<file path="src/rtl/if_fetch_pkg.sv">
// Shared widths, reset PC and fetch-state encodings for the instruction-fetch stage.
package if_fetch_pkg;

  localparam int MEM_ADDR_W  = 18;
  localparam int MEM_VALUE_W = 16;

  localparam logic [MEM_ADDR_W-1:0] RESET_PC_DEF = '0;

  localparam logic [1:0] ST_IDLE = 2'd0;
  localparam logic [1:0] ST_REQ  = 2'd1;
  localparam logic [1:0] ST_WAIT = 2'd2;
  localparam logic [1:0] ST_HOLD = 2'd3;

endpackage

</file>
<file path="src/rtl/if_fetch.sv">
// Instruction fetch: owns the PC, drives the RAM2 controller's instruction port and
// hands one instruction at a time to IF/ID. IF_STAT_EN adds fetch/wait counters.
module if_fetch
  import if_fetch_pkg::*;
#(
  parameter int                ADDR_W   = MEM_ADDR_W,
  parameter int                DATA_W   = MEM_VALUE_W,
  parameter logic [ADDR_W-1:0] RESET_PC = ADDR_W'(RESET_PC_DEF)
) (
  input  logic              clk,
  input  logic              rst,
  output logic              mem_req,
  output logic [ADDR_W-1:0] mem_addr,
  input  logic              mem_done,
  input  logic [DATA_W-1:0] mem_data,
  output logic              inst_valid,
  output logic [DATA_W-1:0] inst,
  output logic [ADDR_W-1:0] inst_pc,
  input  logic              id_ready,
  input  logic              redirect,
  input  logic [ADDR_W-1:0] redirect_pc
`ifdef IF_STAT_EN
  ,
  output logic [15:0]       fetch_cnt,
  output logic [15:0]       wait_cnt
`endif
);

  logic [1:0]        state;
  logic [ADDR_W-1:0] pc;
  logic              seen_low;
  logic              kill;

  always_ff @(posedge clk or negedge rst) begin
    if (!rst) begin
      state      <= ST_IDLE;
      pc         <= RESET_PC;
      mem_req    <= 1'b0;
      mem_addr   <= RESET_PC;
      inst_valid <= 1'b0;
      inst       <= '0;
      inst_pc    <= '0;
      seen_low   <= 1'b0;
      kill       <= 1'b0;
    end else begin
      case (state)
        ST_IDLE: begin
          mem_addr <= redirect ? redirect_pc : pc;
          if (redirect) pc <= redirect_pc;
          mem_req  <= 1'b1;
          seen_low <= 1'b0;
          state    <= ST_REQ;
        end
        // mem_done may still be high from the previous fetch; only a low
        // level proves the controller has taken this request.
        ST_REQ: begin
          if (!mem_done) begin
            seen_low <= 1'b1;
            state    <= ST_WAIT;
          end
          if (redirect) begin
            kill <= 1'b1;
            pc   <= redirect_pc;
          end
        end
        ST_WAIT: begin
          if (!mem_done) seen_low <= 1'b1;
          if (mem_done && seen_low) begin
            mem_req <= 1'b0;
            if (kill || redirect) begin
              kill  <= 1'b0;
              state <= ST_IDLE;
              if (redirect) pc <= redirect_pc;
            end else begin
              inst       <= mem_data;
              inst_pc    <= mem_addr;
              inst_valid <= 1'b1;
              pc         <= mem_addr + ADDR_W'(1);
              state      <= ST_HOLD;
            end
          end else if (redirect) begin
            kill <= 1'b1;
            pc   <= redirect_pc;
          end
        end
        ST_HOLD: begin
          // A redirect wins over a same-cycle id_ready: the held instruction is dropped.
          if (redirect) begin
            inst_valid <= 1'b0;
            pc         <= redirect_pc;
            state      <= ST_IDLE;
          end else if (id_ready) begin
            inst_valid <= 1'b0;
            state      <= ST_IDLE;
          end
        end
        default: state <= ST_IDLE;
      endcase
    end
  end

`ifdef IF_STAT_EN
  logic xfer;
  assign xfer = (state == ST_HOLD) && inst_valid && id_ready && !redirect;

  always_ff @(posedge clk or negedge rst) begin
    if (!rst) begin
      fetch_cnt <= '0;
      wait_cnt  <= '0;
    end else begin
      if (xfer)    fetch_cnt <= fetch_cnt + 16'd1;
      if (mem_req) wait_cnt  <= wait_cnt + 16'd1;
    end
  end
`endif

endmodule

</file>
<file path="config.mk">
export PLATFORM = ihp-sg13g2
export DESIGN_NAME = if_fetch
export DESIGN_NICKNAME = d
export VERILOG_FILES = /design/src/rtl/if_fetch_pkg.sv /design/src/rtl/if_fetch.sv
export SDC_FILE = /design/constraint.sdc
export NUM_CORES = 1
export LEC_CHECK = 0
export ABC_AREA = 0
export BUFFER_PORTS_ARGS = -buffer_cell sg13g2_buf_2
export CAP_MARGIN = 20
export CORE_MARGIN = 35
export CORE_UTILIZATION = 55
export CTS_CLUSTER_DIAMETER = 60
export DETAILED_ROUTE_END_ITERATION = 8
export PLACE_DENSITY = 0.93
export SYNTH_ARGS = -nofsm -noshare
export SYNTH_HDL_FRONTEND = slang
export SYNTH_SLANG_ARGS = --single-unit
</file>
<file path="constraint.sdc">
create_clock -name clk -period 2.9 [get_ports clk]
set_input_delay 0.58 -clock clk [delete_from_list [all_inputs] [get_ports clk]]
set_output_delay 0.58 -clock clk [all_outputs]
set_load 0.02 [all_outputs]
</file>
# Yosys cells after proc, flatten, opt, wreduce, memory -nomap -nowiden
# Cells that the tools add are included.
dict set report word_totals {
  n_memories 0
  output_inout_bits 54
  register_bits 76
  rom_bits 0
  in_bits 39
  ramBits 0
  latch_bits 0
}
dict set report classes {
  shifts 0
  n_eq_ne 9
  n_addsub 1
  mux 23
  mul 0
  n_lt_le_gt_ge 0
  bitwise_logic 1
  div 0
  n_reduce_logical 15
}
# op count
set ops {}
lappend ops {{$mux W18} 3}
lappend ops {{$pmux W18 S2} 1}
lappend ops {{$add A18 B1 Y18 const B} 1}
lappend ops {{$mux W2} 5}
lappend ops {{$mux W1} 9}
lappend ops {{$ne A2 B2 Y1 const B} 4}
lappend ops {{$pmux W1 S2} 4}
lappend ops {{$pmux W2 S4} 1}
lappend ops {{$reduce_bool A2 Y1} 4}
lappend ops {{$ne A3 B3 Y1 const B} 2}
lappend ops {{$reduce_and A2 Y1} 3}
lappend ops {{$reduce_and A3 Y1} 2}
lappend ops {{$eq A2 B2 Y1 const B} 2}
lappend ops {{$reduce_and A4 Y1} 1}
lappend ops {{$reduce_or A3 Y1} 1}
lappend ops {{$eq A2 B1 Y1 const B} 1}
lappend ops {{$logic_not A2 Y1} 1}
lappend ops {{$reduce_or A2 Y1} 1}
lappend ops {{$logic_and A1 B1 Y1} 1}
lappend ops {{$logic_or A1 B1 Y1} 1}
lappend ops {{$not A1 Y1} 1}

# Logic depth before layout (Yosys ltp)
# Gate-level depths: netlist of run 1.
dict set report logic_depth {
  depth_word 4
  depth_mapped 7
  depth_no_buf 4
}

# Least setup slack after synthesis of run 1
# No wires, ideal clock.
dict set report synth_path {
  path_kind {input-to-reg}
  from {input port redirect}
  to {register pc[15]}
  cell_stages 7
  arrival_time_ns 1.317
  path_slack_ns 1.458
  t_required_ns 2.775
  setup_time_ns 0.125
  cell_sequence {buf_4 -> or3_1 -> or2_1 -> buf_2 -> buf_4 -> nor3_1 -> nor4_2}
}
dict set report synth_via {
  elab_chain_cells 4
  word_cells_on_any_way 5
  classes_between {4 x mux; 1 x reduce/logical}
}
# item line_no
set synth_rtl {}
lappend synth_rtl {{start: declaration} if_fetch.sv:20} ;# input logic redirect,
lappend synth_rtl {{$mux W18 / $logic_or A1 B1 Y1 (equally long branches)} --}
lappend synth_rtl {{$mux W18} if_fetch.sv:70} ;# if (kill || redirect) begin
lappend synth_rtl {{$mux W18} if_fetch.sv:68} ;# if (mem_done && seen_low) begin
lappend synth_rtl {{$pmux W18 S2 *} if_fetch.sv:46} ;# case (state)
lappend synth_rtl {{end signal: assignment} if_fetch.sv:49} ;# if (redirect) pc <= redirect_pc;
lappend synth_rtl {{end signal: assignment} if_fetch.sv:73} ;# if (redirect) pc <= redirect_pc;
lappend synth_rtl {{end signal: assignment} if_fetch.sv:78} ;# pc <= mem_addr + ADDR_W'(1);
lappend synth_rtl {{end: declaration} if_fetch.sv:30} ;# logic [ADDR_W-1:0] pc;
# Every way passes the cells marked *; elsewhere a longest branch is shown, timed or not.
# A chain may end at the register's enable or synchronous reset.

# Worst setup path in the final report of run 1
dict set report layout_path {
  from {input port redirect}
  to {register inst[11]}
}
dict set report layout_via {
  elab_chain_cells 3
}
# item line_no
set layout_rtl {}
lappend layout_rtl {{$logic_or A1 B1 Y1} if_fetch.sv:70}
lappend layout_rtl {{$not A1 Y1 (no source line)} --}
lappend layout_rtl {{$reduce_and A3 Y1 (no source line)} --}
lappend layout_rtl {{end signal: assignment} if_fetch.sv:75} ;# inst <= mem_data;
lappend layout_rtl {{end: declaration} if_fetch.sv:17} ;# output logic [DATA_W-1:0] inst,
# No other way between the ends.

==> impl_metrics.toml, run 1 <==
[status]
status = "complete, but fails checks"
violations = "fanout limit"

[clock_tree]
cts.repair.resized = 0
cts_hold_buf = 0
path_clk_slew_ns = 0.03
clock_latency_ns = 0.34
cts_inserted_buffers = 17
cts_setup_buffers = 0
max-clock-path-buffers = 2
tritoncts = "built"
clock_sinks = 76
clk_root_buffer_cell = "buf_4"
htreeDepth = 4

[floorplanning]
chipWidth_microns = 177
initial_utilization = 0.578
rows = 27
io_pins = 93
tap_cells = 0
core_area_sq_um = 10900
dieArea_sq_um = 31300
die_h_microns = 177

[synth]
syn-num-nets = 315
synth_comb_area_leader = "multiplexers"
synthMuxAreaShare = 0.200
synthSimpleGateAreaFrac = 0.127
synth_cell_type_count = 29
synth_compound_area_frac = 0.0412
avgSynthCellArea_sq_um = 22.8
mappedNetlistArea_sq_um = 6290
syn_inst = 276
ys_ff_latch = 76
synth_xor_area_frac = 0.0138
synth_seq_area_share = 0.592
ys_warn_count = 1

[global_route]
grt_pass1_vias = 2672
grt_max_degree = 17
antenna_found_initial = 0
grt_pass1_wl_microns = 19900
grt_usage = 0.0585
overflow = 0

[critical_path]
crit_top_cell = "buf_1"
path_class = "primary input to register"
end_kind = "register"
crit_fanout = 8
worstPathRequired_ns = 3.12
cp.arrival_ns = 1.77
cp_slowest_cell = "buf_1"
cp-start-kind = "primary input"
max_stage_delay_ns = 0.22
path_cells = "buf_2 -> or3_1 -> nor2_2 -> buf_1 -> buf_1 -> buf_1 -> mux2_1"

[sta]
rsz0062_at_grt = "false"
fin_crit_ns = 1.55
clock_skew_ns = 0.00379
finalHoldViolations = 0
fin_ws_ns = 1.35
fmaxAchievable_mhz = 645
drv_fanout = 1
worst_slew_pin_slew_ns = 0.340
setup_viol = 0
final.period_utilization = 0.535
setup_tns_ns = 0
hold_ws_ns = 0.312
relSlewSlack = 0.865
slew_viol_final = 0

[layout]
area_growth_pct = 21.5
fin_nets = 446
mostFrequentLayoutCell = "buf_2"
final_cell_mix = "buf_2 (92), dfrbpq_1 (76), mux2_1 (67), buf_1 (35), nor2_1 (23)"
n_antenna_cell = 0
drive_above_1_share = 0.289

[route]
top_layer = "Metal4"
vias = 2543
routedWlPerCell_microns = 33.0
ant_nets = 0
drc = 0
drtIter0Drc = 123
wl_metal3_microns = 5730
vias_per_cell = 6.22
metal4_length_microns = 186
drtPass1Iterations = 4
wl_metal2_microns = 7600
finalWirelength_microns = 13500

[placement]
io_buffer_count = 92
post-place-ws_ns = 0.998
gp_congestion = 0.518
post-dp-hpwl_microns = 10900

[run]
cap_violations = 0

[power]
powerDensity_nw_per_um2 = 510
total_leakage_power_nw = 258
p_seq_frac = 0.561
ir_worst_vdd_uv = 4480
intPower_mw = 2.87
comb_power_share = 0.262
netSwitchingPower_mw = 1.03
p_clk_frac = 0.177
swShare = 0.264

[worst_hold_path]
min_path_type = "register to register"
-- registers in the layout (all words and copies together), names as in the netlist --
name / count
state: 2
inst_pc: 18
mem_req: 1
pc: 18
kill: 1
seen_low: 1
inst: 16
mem_addr: 18
inst_valid: 1
-- per-stage QoR --
step	instance area, sq um	cells	power, mW	util
floorplan	6290	276	2.76	-
global placement	7230	388	3.18	0.665
detailed placement	7230	388	3.24	0.665
CTS	7650	409	3.94	0.703
global route	7650	409	4.07	0.703
finish	7650	409	3.90	0.703
-- worst max-delay path, delay by kind of cell --
family / cells / cell delay, ns
buffers and inverters: 4 / 0.60
multiplexers: 1 / 0.21
AND/OR/NAND/NOR: 2 / 0.37
-- power groups by stage --
stage | Combinational, mW | Clock (mW) | Sequential (mW)
finish | 1.02 | 0.690 | 2.19
global route | 1.11 | 0.734 | 2.23
CTS | 1.05 | 0.700 | 2.19
detailed placement | 1.04 | 0 | 2.20
global placement | 1.01 | 0 | 2.18
floorplan | 0.433 | 0 | 2.33
-- layer usage --
metal | vias up | global-route usage
Metal5 | - | 0
Metal4 | 0 | 0.000280
Metal3 | 45 | 0.0881
Metal2 | 1178 | 0.152
Metal1 | 1320 | -
-- worst paths after layout --
check,from,to,slack (ns),depth (start not counted)
worst max-delay path,redirect,inst[11],1.35,7
worst min-delay path,mem_req,mem_req,0.31,1
worst max register to register,state[0],inst[11],1.43,6
worst min register to register,mem_req,mem_req,0.31,1
max in group asynchronous,rst,inst[7],1.73,4
min in group asynchronous,rst,inst_pc[12],0.43,1
-- area by class of cell --
| class | instances | area [sq um] |
|---|---|---|
| clock inverters | 4 | 21.8 |
| clock buffers | 17 | 392 |
| repair buffers | 127 | 1090 |
| multi-input cells | 181 | 2400 |
| fillers | 485 | 3230 |
| flip-flops and latches | 76 | 3720 |
| inverters | 4 | 21.8 |
-- synth_stat cells --
| library cell | number | area [sq um] |
|---|---|---|
| nor2_2 | 1 | 10.9 |
| xor2_1 | 3 | 43.5 |
| dfrbpq_1 | 76 | 3720 |
| a21o_1 | 4 | 50.8 |
| nor4_2 | 5 | 109 |
| nand4_1 | 5 | 54.4 |
| and4_1 | 4 | 58.1 |
| nor2_1 | 23 | 167 |
| buf_4 | 4 | 58.1 |
| and2_1 | 3 | 27.2 |
| buf_1 | 6 | 43.5 |
| or3_1 | 1 | 12.7 |
| a21oi_1 | 19 | 172 |
| or2_1 | 1 | 9.07 |
| and3_1 | 5 | 63.5 |
| nor4_1 | 1 | 10.9 |
| xnor2_1 | 3 | 43.5 |
| nor3_2 | 1 | 16.3 |
| buf_2 | 5 | 45.4 |
| nand3b_1 | 1 | 12.7 |
| nand2_1 | 5 | 36.3 |
| nand3_1 | 5 | 45.4 |
| inv_1 | 4 | 21.8 |
| o21ai_1 | 4 | 36.3 |
| mux2_2 | 2 | 39.9 |
| nor3_1 | 15 | 136 |
| nor2b_1 | 1 | 9.07 |
| nand2b_1 | 2 | 18.1 |
| mux2_1 | 67 | 1220 |
-- kinds of logic (layout without fill, tap and decap cells) --
group,after synthesis,count (layout)
buffers and inverters,19,152
flip-flops,76,76
AO/OA/AOI/OAI,27,27
AND/OR/NAND/NOR,79,79
XOR/XNOR,6,6
multiplexers,69,69
No activity file was read; power rests on OpenSTA's default activity.
==> run 2: changes to the inputs <==
CORE_UTILIZATION = 53   (was 55)
PLACE_DENSITY = 0.9   (was 0.93)
clock period = 1.6 ns   (was 2.9 ns; I/O delays follow)
==> impl_metrics.toml, run 2 (synthesis gave the netlist of run 1 again) <==
[clock_tree]
clock_latency_ns = 0.33
cts_hold_buf = 0
path_clk_slew_ns = 0.03
tritoncts = "built"
cts.repair.resized = 0
clock_sinks = 76
cts_setup_buffers = 0
cts_inserted_buffers = 17
max-clock-path-buffers = 2
clk_root_buffer_cell = "buf_4"
htreeDepth = 4

[layout]
final_cell_mix = "buf_2 (96), dfrbpq_1 (76), mux2_1 (67), buf_1 (34), nor2_1 (23)"
fin_nets = 451
drive_above_1_share = 0.300
layoutNonFillerInstCount = 414
mostFrequentLayoutCell = "buf_2"
area_growth_pct = 22.6
final_util = 0.672
n_antenna_cell = 0
largestRegisters = "inst_pc: 18 flops, mem_addr: 18 flops, pc: 18 flops"
finalInstanceArea_sq_um = 7710

[floorplanning]
die_h_microns = 179
io_pins = 93
rows = 28
chipWidth_microns = 179
tap_cells = 0
dieArea_sq_um = 32000
initial_utilization = 0.548
core_area_sq_um = 11500

[power]
finalPower_mw = 7.05
p_seq_frac = 0.562
netSwitchingPower_mw = 1.84
powerDensity_nw_per_um2 = 915
swShare = 0.261
ir_worst_vdd_uv = 9830
intPower_mw = 5.21
p_clk_frac = 0.177
comb_power_share = 0.262
total_leakage_power_nw = 289

[critical_path]
max_stage_delay_ns = 0.30
cp.arrival_ns = 1.48
rr_worst_depth = 5
path_class = "register to register"
rr_startpoint = "mem_addr[1]"
worstPathRequired_ns = 1.78
timing.rr.end = "pc[12]"
crit_fanout = 8
cp_slowest_cell = "nand4_1"
r2r_slack_ns = 0.30
cp-start-kind = "register"
end_kind = "register"
path_cells = "nand4_1 -> nor3_2 -> buf_1 -> nor3_1 -> nor4_2"

[placement]
post-dp-hpwl_microns = 11000
dpl_cell_area_sq_um = 7300
dp.cells = 393
post-place-ws_ns = 0.219
io_buffer_count = 92
gp_congestion = 0.561

[worst_hold_path]
min_path_type = "primary input to async pin"

[global_route]
overflow = 0
grt_usage = 0.0574
grt_pass1_wl_microns = 19700
antenna_found_initial = 0
grt_pass1_vias = 2612
grt_max_degree = 17

[sta]
slew_viol_final = 0
drv_fanout = 1
worst_slew_pin_slew_ns = 0.313
fin_ws_ns = 0.303
setup_viol = 0
finalHoldViolations = 0
setup_tns_ns = 0
relSlewSlack = 0.875
rsz0062_at_grt = "false"
fmaxAchievable_mhz = 771
final.period_utilization = 0.811
clock_skew_ns = 0.00254
hold_ws_ns = 0.170
fin_crit_ns = 1.30

[status]
status = "complete, but fails checks"
violations = "fanout limit"

[route]
metal4_length_microns = 194
vias = 2526
ant_nets = 0
drc = 0
wl_metal3_microns = 6280
drtPass1Iterations = 4
finalWirelength_microns = 13500
drtIter0Drc = 93
routedWlPerCell_microns = 32.6
wl_metal2_microns = 7010
vias_per_cell = 6.10

[run]
cap_violations = 0
[run 2: cell count changes in the layout (fill, tap and decap cells not counted), sizes merged]
cell	delta
buf	+5
[run 2: cell type report]
cell class              count  area [sq um]
fillers                   542          3770
flip-flops and latches     76          3720
multi-input cells         181          2400
repair buffers            132          1160
clock buffers              17           392
clock inverters             4          21.8
inverters                   4          21.8
[run 2: how the worst max path moves through the flow]
stage | start | to | slack, ns | depth (start not counted)
6_report | mem_addr[1] | pc[12] | 0.30 | 5
5_1_grt | mem_addr[1] | pc[12] | 0.19 | 5
4_1_cts | mem_addr[1] | pc[12] | 0.31 | 5
3_5_place_dp | redirect | inst[9] | 0.22 | 6
3_3_place_gp | redirect | inst[10] | 0.27 | 6
2_1_floorplan | redirect | pc[15] | 0.42 | 7
[run 2: power by group through the flow]
stage                     sequential, mW  clock [mW]  combinational (mW)
after floorplan                     4.22           0               0.784
after global placement              3.95           0                1.84
after detailed placement            3.99           0                1.88
after CTS                           3.97        1.28                1.89
after global routing                4.03        1.35                2.01
final                               3.96        1.25                1.85
[run 2: critical path: cells and delay by family, from the launching register on]
family / cells / cell delay [ns]
and+or+nand+nor: 4 / 0.70
DFF: 1 / 0.27
buffers and inverters: 1 / 0.18
[run 2: per-layer routing]
layer	GRT usage	up-vias	part of all wire
Metal4	0	2	0.014
Metal5	0	-	0.00081
Metal1	-	1324	-
Metal2	0.141	1159	0.52
Metal3	0.0932	41	0.47
==> run 3: changes to the inputs <==
CORE_UTILIZATION = 48   (was 53)
PLACE_DENSITY = 0.86   (was 0.9)
clock period = 1.05 ns   (was 1.6 ns; I/O delays follow)
==> impl_metrics.toml, run 3 (synthesis gave the netlist of run 1 again) <==
[status]
status = "complete, but fails checks"
violations = "fanout limit"

[critical_path]
r2r_slack_ns = 0.02
end_kind = "register"
rr_worst_depth = 6
max_stage_delay_ns = 0.21
cp_slowest_cell = "dfrbpq_2"
cp.arrival_ns = 1.25
path_cells = "nand4_1 -> buf_2 -> nor4_2 -> buf_1 -> and3_1 -> nor3_1"
cp-start-kind = "register"
critPathTopFamily = "simple AND/OR/NAND/NOR gates"
worst-path-buf-inv = 2
rr_startpoint = "mem_addr[1]"
crit_fanout = 5
timing.rr.end = "pc[16]"
path_class = "register to register"
cp.depth = 6
worstPathRequired_ns = 1.27

[clock_tree]
clock_sinks = 76
max-clock-path-buffers = 2
tritoncts = "built"
path_clk_slew_ns = 0.04
cts_inserted_buffers = 17
clock_latency_ns = 0.33
htreeDepth = 4
clk_root_buffer_cell = "buf_4"

[global_route]
grt_usage = 0.0561
grt_pass1_vias = 2857
overflow = 0
grt_pass1_wl_microns = 21100
antenna_found_initial = 0
grt_max_degree = 17

[run]
cap_violations = 0

[sta]
worst_slew_pin_slew_ns = 0.247
rsz0062_at_grt = "true"
final.period_utilization = 0.985
setup_viol = 0
finalHoldViolations = 0
hold_ws_ns = 0.0655
drv_fanout = 1
fmaxAchievable_mhz = 967
clock_skew_ns = 0.00368
relSlewSlack = 0.902
slew_viol_final = 0
fin_crit_ns = 1.03
setup_tns_ns = 0

[route]
ant_nets = 0
finalWirelength_microns = 14400
drtPass1Iterations = 4
drc = 0
vias_per_cell = 5.79
routedWlPerCell_microns = 31.2
drtIter0Drc = 127
vias = 2663

[power]
finalPower_mw = 11.4
ir_worst_vdd_uv = 24500
powerDensity_nw_per_um2 = 1360
total_leakage_power_nw = 330

[worst_hold_path]
min_path_type = "primary input to register"
hold_end = "inst[13]"
min_delay_path_depth = 2
worstHoldStart = "mem_data[13]"

[layout]
drive_above_1_share = 0.380
mostFrequentLayoutCell = "buf_2"
final_cell_mix = "buf_2 (112), dfrbpq_1 (68), mux2_1 (67), buf_1 (44), buf_8 (32)"
fin_nets = 486
largestRegisters = "inst_pc: 18 flops, mem_addr: 18 flops, pc: 18 flops"
n_antenna_cell = 0
area_growth_pct = 33.8
final_util = 0.672
fill_cells = 560

[placement]
io_buffer_count = 92
gp_congestion = 0.552
post-dp-hpwl_microns = 11400

[floorplanning]
tap_cells = 0
chipWidth_microns = 184
dieArea_sq_um = 34000
die_h_microns = 184
io_pins = 93
initial_utilization = 0.502
core_area_sq_um = 12500
rows = 29
-- run 3: cell count changes in the layout (fill, tap and decap cells not counted), moves of 4 or more --
cell      before  now
buf_4          2    7
buf_8         17   32
buf_2         96  112
nor3_2         1    5
dfrbpq_2       0    8
nor3_1        15   11
dfrbpq_1      76   68
buf_1         34   44
-- run 3: repair_timing --
item,CTS,global route
setup buffers,1,10
setup endpoints to repair,5,27
gates resized for setup,4,24
pin swaps,3,6
hold buffers,0,0
-- run 3: per-layer routing --
layer   wire length (microns)  up-vias  GRT usage
Metal5                      0        -          0
Metal4                    116        0          0
Metal3                   6720       31     0.0940
Metal2                   7540     1224      0.134
Metal1                      -     1408          -
-- run 3: final cells by class --
type                    instances  area [sq um]  share of cell area
repair buffers                167          1720               0.204
flip-flops and latches         76          3740               0.444
inverters                       4          21.8             0.00259
clock buffers                  28           472              0.0561
multi-input cells             181          2440               0.290
clock inverters                 4          21.8             0.00259
-- run 3: how the worst max path moves through the flow --
stage	start	end	slack, ns
floorplan	redirect	pc[15]	-0.02
global placement	mem_addr[14]	pc[17]	-0.03
detailed placement	redirect	pc[15]	-0.05
CTS	mem_addr[6]	mem_addr[6]	0.002
global route	mem_addr[2]	pc[16]	-0.06
finish	mem_addr[1]	pc[16]	0.02
-- run 3: metrics by stage --
| step | setup slack (ns) | instance area (sq um) | cells |
|---|---|---|---|
| finish | 0.0159 | 8420 | 460 |
| global route | -0.0561 | 8420 | 460 |
| CTS | 0.00248 | 8220 | 450 |
| detailed placement | -0.0451 | 7710 | 417 |
| global placement | -0.0296 | 7690 | 415 |
| floorplan | -0.0217 | 6310 | 276 |
-- run 3: power breakdown --
| group | internal (mW) | switching [mW] |
|---|---|---|
| Combinational | 1.72 | 1.74 |
| Clock | 1.28 | 0.808 |
| Sequential | 5.44 | 0.442 |
